[src/rtl/lottery_grant_arbiter_if.sv]
// Request/grant bundle between the lottery manager side and the arbiter.
// The master modport drives requests, tickets and release; the slave modport is the arbiter.
interface lottery_grant_arbiter_if;
  logic [3:0] r;
  logic [3:0] s0;
  logic [4:0] s1;
  logic [5:0] s2;
  logic [5:0] s3;
  logic       rel;
  logic [3:0] g;
  logic [1:0] gnt_id;
  logic       busy;

  modport master (
    output r, s0, s1, s2, s3, rel,
    input  g, gnt_id, busy
  );

  modport slave (
    input  r, s0, s1, s2, s3, rel,
    output g, gnt_id, busy
  );
endinterface

[src/rtl/lottery_grant_arbiter.sv]
// Lottery arbiter: an LFSR ticket picks a master from the cumulative ticket sums; the grant is held until released.
// Optional grant tenure limit is built when LOTTERY_TENURE_EN is defined.
module lottery_grant_arbiter #(
  parameter logic [5:0] SEED     = 6'h01,
  parameter int         MAX_DRAW = 63,
  parameter int         TENURE   = 16
) (
  input  logic                    clk,
  input  logic                    reset,
  lottery_grant_arbiter_if.slave  bus
);

  localparam logic [1:0] IDLE  = 2'd0;
  localparam logic [1:0] DRAW  = 2'd1;
  localparam logic [1:0] GRANT = 2'd2;

  // An all-zero LFSR would lock up, so a zero seed is replaced with 1.
  localparam logic [5:0]    SEED_SAFE = (SEED == 6'd0) ? 6'h01 : SEED;
  localparam int            CW        = (MAX_DRAW > 2) ? $clog2(MAX_DRAW) : 1;
  localparam logic [CW-1:0] LAST_DRAW = CW'(MAX_DRAW - 1);

  logic [1:0]    state_q, state_d;
  logic [5:0]    lfsr_q, lfsr_d;
  logic [CW-1:0] drawCnt_q, drawCnt_d;
  logic [3:0]    g_q, g_d;
  logic [1:0]    gntId_q, gntId_d;

  logic [5:0] s0x, s1x, ticket;
  logic [1:0] winner, fallback;
  logic       reqAny, ticketsAny, accept, tenureExpire;

  assign s0x        = {2'b00, bus.s0};
  assign s1x        = {1'b0, bus.s1};
  assign ticket     = lfsr_q - 6'd1;
  assign reqAny     = |bus.r;
  assign ticketsAny = (bus.s3 != 6'd0);
  assign lfsr_d     = {lfsr_q[4:0], lfsr_q[5] ^ lfsr_q[4]};

  always_comb begin
    winner = 2'd3;
    if (ticket < bus.s2) winner = 2'd2;
    if (ticket < s1x)    winner = 2'd1;
    if (ticket < s0x)    winner = 2'd0;
  end

  always_comb begin
    fallback = 2'd0;
    for (int i = 3; i >= 0; i--) begin
      if (bus.r[i]) fallback = 2'(i);
    end
  end

  assign accept = (lfsr_q <= bus.s3) && bus.r[winner];

`ifdef LOTTERY_TENURE_EN
  logic [5:0] tenure_q, tenure_d;

  // Counter sits at zero outside GRANT, so it is already cleared on grant entry.
  assign tenure_d     = (state_q == GRANT) ? tenure_q + 6'd1 : 6'd0;
  assign tenureExpire = (state_q == GRANT) && (tenure_q == 6'(TENURE - 1));

  always_ff @(posedge clk or negedge reset) begin
    if (!reset) tenure_q <= 6'd0;
    else        tenure_q <= tenure_d;
  end
`else
  assign tenureExpire = 1'b0;
`endif

  always_comb begin
    state_d   = state_q;
    drawCnt_d = drawCnt_q;
    g_d       = g_q;
    gntId_d   = gntId_q;
    case (state_q)
      IDLE: begin
        g_d = 4'd0;
        if (reqAny && ticketsAny) begin
          state_d   = DRAW;
          drawCnt_d = '0;
        end
      end
      DRAW: begin
        if (!reqAny || !ticketsAny) begin
          state_d = IDLE;
        end else if (accept) begin
          state_d = GRANT;
          g_d     = 4'b0001 << winner;
          gntId_d = winner;
        end else if (drawCnt_q == LAST_DRAW) begin
          state_d = GRANT;
          g_d     = 4'b0001 << fallback;
          gntId_d = fallback;
        end else begin
          drawCnt_d = drawCnt_q + CW'(1);
        end
      end
      GRANT: begin
        // Release takes priority; any new request is re-evaluated from IDLE.
        if (bus.rel || !bus.r[gntId_q] || tenureExpire) begin
          state_d = IDLE;
          g_d     = 4'd0;
        end
      end
      default: begin
        state_d = IDLE;
        g_d     = 4'd0;
      end
    endcase
  end

  always_ff @(posedge clk or negedge reset) begin
    if (!reset) begin
      state_q   <= IDLE;
      lfsr_q    <= SEED_SAFE;
      drawCnt_q <= '0;
      g_q       <= 4'd0;
      gntId_q   <= 2'd0;
    end else begin
      state_q   <= state_d;
      lfsr_q    <= lfsr_d;
      drawCnt_q <= drawCnt_d;
      g_q       <= g_d;
      gntId_q   <= gntId_d;
    end
  end

  assign bus.g      = g_q;
  assign bus.gnt_id = gntId_q;
  assign bus.busy   = (state_q != IDLE);

endmodule
[src/flat_wrapper.sv]
// flat-port wrapper written by rule: the top's interface ports become plain ports
module lottery_grant_arbiter_flat 
#(
  parameter logic [5:0] SEED     = 6'h01,
  parameter int         MAX_DRAW = 63,
  parameter int         TENURE   = 16
)
  (clk, reset, bus_r, bus_s0, bus_s1, bus_s2, bus_s3, bus_rel, bus_g, bus_gnt_id, bus_busy);
  lottery_grant_arbiter_if bus_i ();
  input  logic clk;
  input  logic reset;
  input wire logic [$bits(bus_i.r)-1:0] bus_r;
  input wire logic [$bits(bus_i.s0)-1:0] bus_s0;
  input wire logic [$bits(bus_i.s1)-1:0] bus_s1;
  input wire logic [$bits(bus_i.s2)-1:0] bus_s2;
  input wire logic [$bits(bus_i.s3)-1:0] bus_s3;
  input wire logic [$bits(bus_i.rel)-1:0] bus_rel;
  output wire logic [$bits(bus_i.g)-1:0] bus_g;
  output wire logic [$bits(bus_i.gnt_id)-1:0] bus_gnt_id;
  output wire logic [$bits(bus_i.busy)-1:0] bus_busy;
  assign bus_i.r = bus_r;
  assign bus_i.s0 = bus_s0;
  assign bus_i.s1 = bus_s1;
  assign bus_i.s2 = bus_s2;
  assign bus_i.s3 = bus_s3;
  assign bus_i.rel = bus_rel;
  assign bus_g = bus_i.g;
  assign bus_gnt_id = bus_i.gnt_id;
  assign bus_busy = bus_i.busy;
  lottery_grant_arbiter #(.SEED(SEED), .MAX_DRAW(MAX_DRAW), .TENURE(TENURE)) u_core (.clk(clk), .reset(reset), .bus(bus_i));
endmodule
[config.mk]
export PLATFORM = asap7
export DESIGN_NAME = lottery_grant_arbiter_flat
export DESIGN_NICKNAME = d
export VERILOG_FILES = /design/src/rtl/lottery_grant_arbiter_if.sv /design/src/rtl/lottery_grant_arbiter.sv /design/src/flat_wrapper.sv
export SDC_FILE = /design/constraint.sdc
export NUM_CORES = 1
export LEC_CHECK = 0
export ABC_AREA = 1
export ABC_CLOCK_PERIOD_IN_PS = 610
export BUFFER_PORTS_ARGS = -buffer_cell BUFx2_ASAP7_75t_R
export CAP_MARGIN = 20
export CORE_ASPECT_RATIO = 1.5
export CORE_MARGIN = 1
export CORE_UTILIZATION = 40
export CORNER = TC
export CTS_CLUSTER_DIAMETER = 8
export CTS_CLUSTER_SIZE = 16
export DETAILED_ROUTE_END_ITERATION = 12
export GPL_TIMING_DRIVEN = 0
export PLACE_DENSITY_LB_ADDON = 0.2
export SLEW_MARGIN = 10
export SYNTH_ARGS = -nofsm -noshare
export SYNTH_HDL_FRONTEND = slang
export SYNTH_SLANG_ARGS = --single-unit
[constraint.sdc]
# times in ps, capacitances in fF
create_clock -name clk -period 610 [get_ports clk]
set_input_delay 91.5 -clock clk [delete_from_list [all_inputs] [get_ports clk]]
set_output_delay 91.5 -clock clk [all_outputs]
set_load 10 [all_outputs]
# After elaboration in Yosys (flattened, before gate mapping)
# Cells that the tools add are included.
# classes
addsub	2
order_cmp	6
n_eq_ne	10
shift	2
mux	29
n_bitwise	2
reduce_logical	17
# ops
op	n
2-to-1 mux 2 bit	13
2-to-1 mux 6 bit	4
2-to-1 mux 4 bit	4
case mux 6 bit (2 select lines)	1
AND reduction 3 bit	3
case mux 4 bit (2 select lines)	1
left shift 1 x 2 -> 4 bit, first input constant	2
adder 6 x 1 -> 6 bit, second input constant	1
== test 6 bit, second input constant	1
less-or-equal comparator 6 bit	1
less-than comparator 2 x 3 -> 1 bit, second input constant	2
less-than comparator 6 x 4 -> 1 bit	1
less-than comparator 6 x 5 -> 1 bit	1
less-than comparator 6 bit	1
!= test 2 bit, second input constant	3
case mux 2 bit (3 select lines)	1
nonzero test 2 bit	3
nonzero test 6 bit	1
subtractor 6 x 1 -> 6 bit, second input constant	1
AND reduction 5 bit	1
binary-select mux 1 bit (select 2 bit)	2
!= test 2 x 1 -> 1 bit, second input constant	2
!= test 4 x 1 -> 1 bit, second input constant	1
OR reduction 4 bit	1
other kinds (10)	16
# word_totals
regBits	20
out_inout_bits	7
elab_cells	73

# Logic depth before layout (Yosys ltp)
# Gate-level depths: netlist (run 1).
# logic_depth
ltp_word	11
mapped_depth	16
depth_no_buf	15

# Worst setup path before layout (run 1)
# No wires, ideal clock.
# synth_path
path_kind	register to register
start	register u_core.lfsr_q[1]
end	register u_core.drawCnt_q[3]
setup_time_ps	28.0
t_arrival_ps	400.9
slack_ps	181.0
stages_incl_launch_ff	16
period_less_slack_ps	429.0
cell_sequence	DFFASRHQNx1 -> BUFx12f -> NAND2x2 -> NOR2x2 -> NAND2x2 -> XOR2x1 -> NOR2x2 -> OAI21x1 -> NAND2x1 -> OAI21x1 -> NOR2x1 -> OAI21x1 -> AOI21x1 -> OAI21x1 -> NAND2x1 -> OAI21x1
# synth_via
elab_chain_cells	10
# synth_lines
element	line_no	rtl
start: declaration	lottery_grant_arbiter.sv:23	logic [5:0] lfsr_q, lfsr_d;
start signal: assignment	lottery_grant_arbiter.sv:121	lfsr_q <= lfsr_d;
subtractor 6 x 1 -> 6 bit	lottery_grant_arbiter.sv:34	assign ticket = lfsr_q - 6'd1;
less-than comparator 6 bit	lottery_grant_arbiter.sv:41	if (ticket < bus.s2) winner = 2'd2;
2-to-1 mux 1 bit	lottery_grant_arbiter.sv:41	
2-to-1 mux 2 bit	lottery_grant_arbiter.sv:42	if (ticket < s1x) winner = 2'd1;
2-to-1 mux 2 bit	lottery_grant_arbiter.sv:43	if (ticket < s0x) winner = 2'd0;
binary-select mux 1 bit (select 2 bit)	lottery_grant_arbiter.sv:53	assign accept = (lfsr_q <= bus.s3) && bus.r[winner];
2-to-1 mux 1 bit (implied by the code)	lottery_grant_arbiter.sv:53	
logical AND 1 bit *	lottery_grant_arbiter.sv:53	
!= test 2 bit (no source line) *	n/a	
AND reduction 5 bit (no source line) *	n/a	
end signal: assignment	lottery_grant_arbiter.sv:122	drawCnt_q <= drawCnt_d;
end: declaration	lottery_grant_arbiter.sv:24	logic [CW-1:0] drawCnt_q, drawCnt_d;
# Mark *: on every way between the ends. The rest lies on a longest branch, timed or not. The select of a mux whose other input is x is not followed.
# A chain may end at the register's enable or synchronous reset.

# Worst setup path after layout (run 1)
# Same ends and word-level chain as after synthesis.

==> impl_metrics.py, run 1 <==
metrics = {
    "logic_synthesis": {
        "ys_seq_elements": 20,
        "yosysSeqAreaShare_pct": 25.00,
        "synth_area_um2": 30.33,
        "yosysUniqueCellTypes": 36,
        "synthArstFlopShare_pct": 100.0,
        "synthFlopType": "DFFASRHQNx1",
        "ys_warn_count": 1,
        "syn_avg_cell_area_um2": 0.1194,
        "synth_cells": 254,
    },
    "layout": {
        "fill_cells": 445,
        "drive_gt1_share_pct": 24.76,
        "diodes": 0,
        "fin_nets": 340,
        "areaGrowthSynthToFinish_pct": 19.71,
        "final_cell_mix": "INVx1 (46), BUFx2 (37), NAND2x1 (36), OAI21x1 (29), AOI21x1 (29)",
        "layout_commonest_cell": "INVx1",
    },
    "detailed_routing": {
        "ant_nets": 0,
        "drc": 0,
        "drt_iter0_markers": 28,
        "num_vias": 2183,
        "drt_pass1_iterations": 4,
        "finalWirelength_um": 541,
        "wl_per_cell_um": 1.391,
        "vias_per_cell": 5.612,
    },
    "job": {
        "maxCapViolCount": 0,
    },
    "timing": {
        "relSlewSlack_pct": 70.51,
        "setup_viol": 0,
        "post-route-period-util_pct": 75.35,
        "final.setup.tns_ps": 0,
        "hold_viol_final": 0,
        "maxSlewViolCount": 0,
        "fin_crit_ps": 459.6,
        "rsz0062_at_grt": "no",
        "fin_skew_ps": 4.334,
        "fmax_mhz": 2176,
        "tightest_slew_ps": 94.38,
    },
    "clocking": {
        "clkSinkCount": 20,
        "cts_root_buffer": "BUFx2",
        "hold_buffers": 0,
        "clkSlewWorstSetupHoldPaths_ps": 35,
        "cts_resized": 0,
        "cts_setup_buffers": 0,
        "clk_latency_ps": 48,
        "tritoncts": "built",
        "cts_buffers": 3,
        "htree_levels": 1,
        "clock_path_buffers": 2,
    },
    "worst_setup_path": {
        "cp_slowest_cell": "DFFASRHQNx1",
        "cp-start-kind": "register",
        "path_buf_inv": 1,
        "cp-end-kind": "register",
        "cpMostUsedCell": "OAI21x1",
        "cp_top_family": "compound AO/OA/AOI/OAI gates",
        "crit_chain": "BUFx12f -> NAND2x2 -> NOR2x2 -> NAND2x2 -> XOR2x1 -> NOR2x2 -> OAI21x1 -> NAND2x1 -> OAI21x1 -> NOR2x1 -> OAI21x1 -> AOI21x1 -> OAI21x1 -> NAND2x1 -> OAI21x1",
        "required_ps": 639,
        "critical_path_class": "register to register",
        "slowest_delay_ps": 74,
        "rrSetupSlack_ps": 150,
        "cp_data_arrival_time_ps": 489,
        "crit_fanout": 9,
    },
    "global_routing": {
        "globalRouteOverflowTotal": 0,
        "grt_pass1_wl_um": 943,
        "grt_usage_pct": 6.410,
        "grt_pass1_vias": 2260,
        "grt_max_degree": 21,
    },
    "power_and_ir_drop": {
        "p_total_uw": 165.7,
        "max-vdd-ir-drop_uv": 996.8,
        "p_per_area_nw_per_um2": 4564,
        "leakage_nw": 29.03,
    },
    "floorplanning": {
        "io_pins": 35,
        "row_count": 39,
        "coreArea_um2": 74.49,
        "die_area_um2": 115.4,
        "start_util_pct": 40.71,
        "dieHeight_um": 12.66,
        "die_w_um": 9.109,
    },
    "placement": {
        "portBuffers": 34,
        "place.detailed.hpwl_um": 481.5,
        "gp_congestion": 0.5275,
    },
    "worst_hold_path": {
        "min_path_type": "input port to async pin",
    },
    "run_status": {
        "status": "complete, no violations",
    },
}
flip-flops by register name, indices dropped and copies added, names as in the netlist:
name,count
u_core.state_q,2
u_core.bus.gnt_id,2
u_core.bus.g,4
u_core.drawCnt_q,6
u_core.lfsr_q,6
worst register-to-register path: stages (launching register included):
cell,delay (ps)
DFFASRHQNx1,74
BUFx12f,28
NAND2x2,18
NOR2x2,16
NAND2x2,27
XOR2x1,40
NOR2x2,19
OAI21x1,13
NAND2x1,12
OAI21x1,37
NOR2x1,22
OAI21x1,31
AOI21x1,28
OAI21x1,42
NAND2x1,20
OAI21x1,11
layer usage:
layer  track usage [%]  up-vias  wire [um]
M1                   -      914          -
M2               11.65     1178        175
M3               15.06       69        313
M4               1.261       22         28
M5               2.724        0         24
M6                   0        0          0
M7                   0        -          0
final timing paths:
path                                                 start                               to  cells after the start
min in group clk           u_core.drawCnt_q[2]$_DFFE_PN0P_  u_core.drawCnt_q[2]$_DFFE_PN0P_                      1
setup reg to reg                u_core.lfsr_q[1]$_DFF_PN0_  u_core.drawCnt_q[3]$_DFFE_PN0P_                     15
hold reg to reg            u_core.drawCnt_q[2]$_DFFE_PN0P_  u_core.drawCnt_q[2]$_DFFE_PN0P_                      1
hold / removal                                       reset  u_core.drawCnt_q[0]$_DFFE_PN0P_                      1
max in group asynchronous                            reset       u_core.lfsr_q[0]$_DFF_PN1_                      1
setup / recovery                u_core.lfsr_q[1]$_DFF_PN0_  u_core.drawCnt_q[3]$_DFFE_PN0P_                     15
Yosys cell counts (2+ instances only):
library cell	n	area share, %
OR3x1	5	1.4
OAI21x1	29	11
BUFx6f	2	0.96
INVx1	46	6.6
AO21x1	8	2.3
AOI21x1	29	11
INVx2	2	0.38
DFFASRHQNx1	20	25
AND2x4	2	0.96
XOR2x1	2	1.2
NOR2x2	2	0.96
AND3x1	4	1.2
NAND2x1	36	10
XOR2x2	4	2.1
NOR2x1	18	5.2
AO22x1	3	1.3
AND2x2	7	2.0
NAND3x1	6	3.2
NAND2x2	3	1.4
AOI22x1	2	0.96
OR4x1	2	0.67
OA22x2	2	0.96
OA21x2	7	2.4
cells by family after synthesis:
group | synth area share, %
simple gates | 29.90
compound gates | 31.11
buf+inv | 9.615
flops | 25.00
xor+xnor | 3.798
fa+ha+maj | 0.4327
other cells | 0.1442
per-stage QoR:
stage          hold slack [ps]  std cells  setup slack, ps  util (%)  cell area [um2]
4_1_cts                  48.23        389            147.8     48.74            36.30
2_1_floorplan            62.59        273            181.0         -            31.16
3_5_place_dp             67.07        385            150.7     48.21            35.91
6_report                 49.28        389            150.4     48.74            36.30
5_1_grt                  48.40        389            127.6     48.74            36.30
3_3_place_gp             66.03        385            152.5     48.21            35.91
where the power goes:
group          internal [mW]  switching (mW)  total, mW
logic                 0.0294          0.0636     0.0931
registers             0.0416         0.00810     0.0497
clock network         0.0106          0.0123     0.0229
total                 0.0816          0.0841      0.166
area by class of cell:
| type | count | area [um2] | share of cell area (%) |
|---|---|---|---|
| Buffer | 4 | 0.6707 | 1.847 |
| Clock buffer | 4 | 0.3937 | 1.084 |
| Sequential cell | 20 | 7.582 | 20.88 |
| Tie cell | 20 | 0.8748 | 2.410 |
| Inverter | 49 | 2.245 | 6.185 |
| Timing Repair Buffer | 34 | 2.479 | 6.827 |
| Tap cell | 78 | 2.274 | 6.265 |
| Multi-Input combinational cell | 180 | 19.79 | 54.50 |
Power figures use the tool's default switching activity.
==> run 2: changes to the inputs <==
Settings changed: ABC_AREA 1 to 0, ABC_CLOCK_PERIOD_IN_PS 610 to 420.
Clock period 610 ps to 420 ps, I/O delays scaled along.
==> run 2 against run 1 <==
  * The run now ends with setup timing unresolved
  * Power increased by 62%
  * Clock power increased by 45%
  * Sequential power increased by 63%
  * Setup slack got worse by 170 ps
  * Critical path depth decreased by 2
  * Register-to-register slack got worse by 170 ps
  * Utilization increased by 4.9 points
  * First-iteration DRC count increased by 25%
  * Combinational power increased by 66%
  * Critical path type unchanged
  * Largest cell class unchanged
==> impl_metrics.py, run 2 <==
metrics = {
    "detailed_routing": {
        "ant_nets": 0,
        "finalWirelength_um": 560,
        "dr_wl_m3_um": 333,
        "wl_m4_um": 32,
        "drc": 0,
        "wl_per_cell_um": 1.614,
        "drt_iter0_markers": 35,
        "num_vias": 2088,
        "drt-m2-wl_um": 177,
        "drt_pass1_iterations": 2,
        "vias_per_cell": 6.017,
    },
    "worst_setup_path": {
        "path_buf_inv": 3,
        "crit_chain": "BUFx3 -> AND4x2 -> XNOR2x1 -> AO221x1 -> OA31x2 -> AOI211x1 -> OR4x1 -> BUFx3 -> AOI21x1 -> BUFx3 -> AND4x1 -> OA21x2 -> AO21x1",
        "cp-start-kind": "register",
        "crit_fanout": 5,
        "required_ps": 456,
        "cp_top_family": "compound AO/OA/AOI/OAI gates",
        "cp_slowest_cell": "DFFASRHQNx1",
        "slowest_delay_ps": 76,
        "cp_data_arrival_time_ps": 478,
        "critical_path_class": "register to register",
        "cp-end-kind": "register",
        "cpMostUsedCell": "BUFx3",
    },
    "logic_synthesis": {
        "synth_area_leaders": "DFFASRHQNx1 (30%), AO21x1 (5.2%), AOI21x1 (4.6%)",
        "ys_seq_elements": 20,
        "synth_top_area_share_pct": 29.78,
        "ys_warn_count": 1,
        "syn_avg_cell_area_um2": 0.1248,
        "synth_most_common_cell": "INVx1",
        "yosysSeqAreaShare_pct": 29.78,
        "synthArstFlopShare_pct": 100.0,
        "synth_cells": 204,
        "synthFlopType": "DFFASRHQNx1",
        "synth_common_cells": "INVx1 (24), DFFASRHQNx1 (20), AO21x1 (15)",
        "yosysUniqueCellTypes": 37,
        "synth_area_um2": 25.46,
        "yosys.area.top_type": "DFFASRHQNx1",
    },
    "timing": {
        "post-route-period-util_pct": 105.3,
        "tightest_slew_ps": 92.91,
        "relSlewSlack_pct": 70.97,
        "maxSlewViolCount": 0,
        "fin_skew_ps": 3.930,
        "final.setup.tns_ps": -148.7,
        "rsz0062_at_grt": "yes",
        "hold_viol_final": 0,
        "worst_slack_ps": -22.28,
        "fmax_mhz": 2261,
        "fin_crit_ps": 442.3,
        "setup_viol": 12,
    },
    "clocking": {
        "htree_levels": 1,
        "clkSinkCount": 20,
        "tritoncts": "built",
        "cts_root_buffer": "BUFx2",
        "clock_path_buffers": 2,
        "clk_latency_ps": 48,
        "cts_buffers": 3,
        "hold_buffers": 0,
        "clkSlewWorstSetupHoldPaths_ps": 35,
    },
    "global_routing": {
        "grt_pass1_wl_um": 920,
        "grt_pass1_vias": 2077,
        "grt_max_degree": 21,
        "grt_usage_pct": 7.306,
        "globalRouteOverflowTotal": 0,
    },
    "power_and_ir_drop": {
        "max-vdd-ir-drop_uv": 1996,
        "leakage_nw": 27.85,
        "p_total_uw": 268.9,
        "p_per_area_nw_per_um2": 8193,
    },
    "layout": {
        "layout_commonest_cell": "BUFx2",
        "multi_input_area_um2": 16.32,
        "final_cell_mix": "BUFx2 (38), INVx1 (24), DFFASRHQNx1 (20), TIEHIx1 (20), BUFx3 (19)",
        "fin_nets": 306,
        "fill_cells": 366,
        "final-seq-area_um2": 7.582,
        "areaGrowthSynthToFinish_pct": 28.92,
        "diodes": 0,
        "drive_gt1_share_pct": 44.40,
    },
    "worst_hold_path": {
        "min_path_type": "input port to async pin",
    },
    "run_status": {
        "status": "complete, but fails checks",
        "violations": "setup timing",
    },
    "floorplanning": {
        "coreArea_um2": 61.24,
        "dieHeight_um": 11.77,
        "die_area_um2": 100.2,
        "row_count": 35,
        "io_pins": 35,
        "die_w_um": 8.513,
        "start_util_pct": 41.57,
    },
    "placement": {
        "preCtsSetupSlack_ps": -43.86,
        "portBuffers": 34,
        "place.detailed.hpwl_um": 453.2,
        "gp_congestion": 0.5332,
    },
    "job": {
        "maxCapViolCount": 0,
    },
}
-- run 2: final timing paths --
kind / from / end / slack (ps) / cells after the start
worst max register to register: u_core.lfsr_q[0]$_DFF_PN1_ / u_core.bus.g[1]$_DFFE_PN0P_ / -22 / 13
min in group clk: bus_rel / u_core.state_q[1]$_DFFE_PN0P_ / 43 / 3
worst min register to register: u_core.bus.g[3]$_DFFE_PN0P_ / u_core.bus.g[3]$_DFFE_PN0P_ / 56 / 1
worst max-delay path: u_core.lfsr_q[0]$_DFF_PN1_ / u_core.bus.g[1]$_DFFE_PN0P_ / -22 / 13
worst min-delay path: reset / u_core.lfsr_q[1]$_DFF_PN0_ / 20 / 1
max in group asynchronous: reset / u_core.lfsr_q[0]$_DFF_PN1_ / 352 / 1
-- run 2: timing repair --
item                                    4_1_cts  5_1_grt
gates cloned                                  1        0
setup buffers                                10        6
endpoints found under the setup margin       13       13
pin swaps                                     9        8
resized for setup                             2        3
endpoints found under the hold margin         0        0
-- run 2: cells by family (layout without fill, tap and decap cells) --
kind of cell | Yosys count | after routing | synth area share, %
XOR/XNOR | 5 | 5 | 3.265
AND/OR/NAND/NOR | 77 | 77 | 27.78
adder cells (fa/ha/maj) | 2 | 2 | 1.031
other | 1 | 20 | 0.1718
AO/OA/AOI/OAI | 68 | 68 | 31.44
buffers and inverters | 31 | 85 | 6.529
flip-flops | 20 | 20 | 29.78
-- run 2: layout make-up --
type | instances | area share, %
sequential | 20 | 23.10
tie | 20 | 2.665
inverter | 25 | 3.376
timing repair buffer | 51 | 12.08
multi-input combinational | 152 | 49.71
clock buffer | 4 | 1.199
tap | 70 | 6.219
buffer | 5 | 1.644
-- run 2: power breakdown --
group          internal (mW)  switching [mW]  total, mW
clock                 0.0154          0.0180     0.0333
combinational         0.0557          0.0990      0.155
sequential            0.0641          0.0167     0.0809
total                  0.135           0.134      0.269
-- run 2: metal layers --
metal | vias up | track usage [%] | part of all wire [%]
M7 | - | 0 | 0
M2 | 1157 | 12.28 | 32
M1 | 859 | - | -
M3 | 56 | 18.00 | 59
M6 | 0 | 0 | 0
M5 | 0 | 1.969 | 3.0
M4 | 16 | 2.626 | 5.7
-- run 2: worst register-to-register path, stage delays in order, from the launching register on --
cell,delay (ps)
DFFASRHQNx1,76
BUFx3,27
AND4x2,41
XNOR2x1,28
AO221x1,30
OA31x2,33
AOI211x1,19
OR4x1,45
BUFx3,22
AOI21x1,17
BUFx3,26
AND4x1,30
OA21x2,22
AO21x1,15
-- run 2: per-stage QoR --
step | util, % | instance area, um2 | instances | hold WS [ps]
floorplan | - | 26.36 | 223 | 36.33
global placement | 50.43 | 30.88 | 327 | 58.02
detailed placement | 50.43 | 30.88 | 327 | 58.63
CTS | 52.67 | 32.25 | 342 | 20.84
global route | 53.60 | 32.82 | 347 | 21.41
finish | 53.60 | 32.82 | 347 | 19.59
==> run 3: changes to the inputs <==
Settings changed: CELL_PAD_IN_SITES_DETAIL_PLACEMENT from default to 1, CELL_PAD_IN_SITES_GLOBAL_PLACEMENT from default to 1, RECOVER_POWER from default to 25.
==> run 3 against run 2 <==
  * Power increased by 2.1%
  * Utilization increased by 0.79 points
  * First-iteration DRC count shrank 2.9%
  * Combinational power rose by 3%
  * The run still ends with setup timing unresolved
  * Cell count increased by 0.29%
  * Setup slack improved by 2.8 ps
  * Critical path type unchanged
  * Maximum frequency rose by 0.64%
==> impl_metrics.py, run 3 (same netlist as run 2, synthesis figures left out) <==
metrics = {
    "floorplanning": {
        "io_pins": 35,
        "start_util_pct": 41.57,
        "die_w_um": 8.513,
        "dieHeight_um": 11.77,
        "row_count": 35,
        "die_area_um2": 100.2,
        "coreArea_um2": 61.24,
    },
    "layout": {
        "drive_gt1_share_pct": 44.60,
        "diodes": 0,
        "layout_commonest_cell": "BUFx2",
        "fin_nets": 307,
        "areaGrowthSynthToFinish_pct": 30.81,
        "final_cell_mix": "BUFx2 (39), INVx1 (24), DFFASRHQNx1 (20), TIEHIx1 (20), AO21x1 (14)",
    },
    "global_routing": {
        "grt_pass1_wl_um": 997,
        "grt_max_degree": 21,
        "grt_pass1_vias": 2209,
        "grt_usage_pct": 7.839,
        "globalRouteOverflowTotal": 0,
    },
    "detailed_routing": {
        "ant_nets": 0,
        "vias_per_cell": 6.175,
        "num_vias": 2149,
        "drt_iter0_markers": 34,
        "drc": 0,
        "finalWirelength_um": 607,
        "drt_pass1_iterations": 2,
        "wl_per_cell_um": 1.744,
    },
    "timing": {
        "fmax_mhz": 2276,
        "tightest_slew_ps": 93.82,
        "post-route-period-util_pct": 104.6,
        "relSlewSlack_pct": 70.68,
        "fin_skew_ps": 4.458,
        "setup_viol": 9,
        "hold_viol_final": 0,
        "worst_slack_ps": -19.45,
        "maxSlewViolCount": 0,
        "final.setup.tns_ps": -106.8,
        "rsz0062_at_grt": "yes",
        "fin_crit_ps": 439.5,
    },
    "worst_hold_path": {
        "min_path_type": "input port to async pin",
    },
    "clocking": {
        "clkSlewWorstSetupHoldPaths_ps": 36,
        "clkSinkCount": 20,
        "cts_buffers": 3,
        "clock_path_buffers": 2,
        "cts_root_buffer": "BUFx2",
        "htree_levels": 1,
        "tritoncts": "built",
        "clk_latency_ps": 48,
    },
    "worst_setup_path": {
        "cp-end-kind": "register",
        "cp_data_arrival_time_ps": 473,
        "critical_path_class": "register to register",
        "required_ps": 454,
        "cp-start-kind": "register",
        "crit_fanout": 7,
    },
    "run_status": {
        "violations": "setup timing",
        "status": "complete, but fails checks",
    },
    "power_and_ir_drop": {
        "p_per_area_nw_per_um2": 8246,
        "leakage_nw": 29.17,
        "max-vdd-ir-drop_uv": 1761,
    },
    "job": {
        "maxCapViolCount": 0,
    },
    "placement": {
        "place.detailed.hpwl_um": 487,
        "gp_congestion": 0.5329,
        "preCtsSetupSlack_ps": -45.60,
        "portBuffers": 34,
    },
}
-- run 3: changes by cell type in the layout (fill, tap and decap cells not counted), sizes merged --
cell	change
BUF	+1
-- run 3: critical path: stages (launching register included) --
cell,delay [ps]
DFFASRHQNx1,74
BUFx6f,27
AND3x4,29
XNOR2x2,37
OA211x2,32
OA31x2,29
AOI211x1,24
BUFx3,24
AOI22x1,15
AO21x2,35
OR5x1,42
OA211x2,40
AOI21x1,14
-- run 3: area by class of cell --
type	count	area, um2
fillers	488	27.94
multi-input cells	152	16.37
flip-flops and latches	20	7.582
repair buffers	51	4.126
well taps	70	2.041
inverters	25	1.108
tie cells	20	0.8748
plain buffers	6	0.8019
clock buffers	4	0.3937
-- run 3: metal layers --
layer  up-vias  routed length (um)  track usage [%]
M1         862                   -                -
M2        1204                 189            13.10
M3          66                 371            20.05
M4          17                  29            2.195
M5           0                  17            1.798
M6           0                   0                0
M7           -                   0                0
-- run 3: timing repair --
action / in CTS / in global routing
setup buffers: 11 / 4
hold buffers: 0 / 0
hold endpoints to repair: 0 / 0
resized for setup: 5 / 4
setup endpoints to repair: 13 / 13
cloned: 1 / 1
pin swaps: 7 / 17
-- run 3: final timing paths --
check                                       startpoint                       endpoint  slack [ps]  cells after the start
hold reg to reg            u_core.bus.g[3]$_DFFE_PN0P_    u_core.bus.g[3]$_DFFE_PN0P_          56                      1
min in group clk                               bus_rel  u_core.state_q[1]$_DFFE_PN0P_          42                      3
max in group asynchronous                        reset     u_core.lfsr_q[0]$_DFF_PN1_         349                      1
hold / removal                                   reset    u_core.bus.g[1]$_DFFE_PN0P_          19                      1
setup reg to reg            u_core.lfsr_q[2]$_DFF_PN0_    u_core.bus.g[3]$_DFFE_PN0P_         -19                     12
setup / recovery            u_core.lfsr_q[2]$_DFF_PN0_    u_core.bus.g[3]$_DFFE_PN0P_         -19                     12
-- run 3: power breakdown --
| group | internal [mW] | total, mW | switching [mW] |
|---|---|---|---|
| combinational | 0.0590 | 0.160 | 0.101 |
| clock | 0.0154 | 0.0339 | 0.0185 |
| sequential | 0.0641 | 0.0811 | 0.0170 |
-- run 3: through the flow --
stage          hold WS (ps)  cell area [um2]  std cells  total power [mW]  utilization, %
5_1_grt               22.16            33.30        348            0.2844           54.38
3_3_place_gp          58.31            30.88        327            0.2414           50.43
6_report              18.92            33.30        348            0.2746           54.38
2_1_floorplan         36.33            26.36        223            0.2106               -
4_1_cts               21.21            32.73        343            0.2761           53.45
3_5_place_dp          58.42            30.88        327            0.2424           50.43
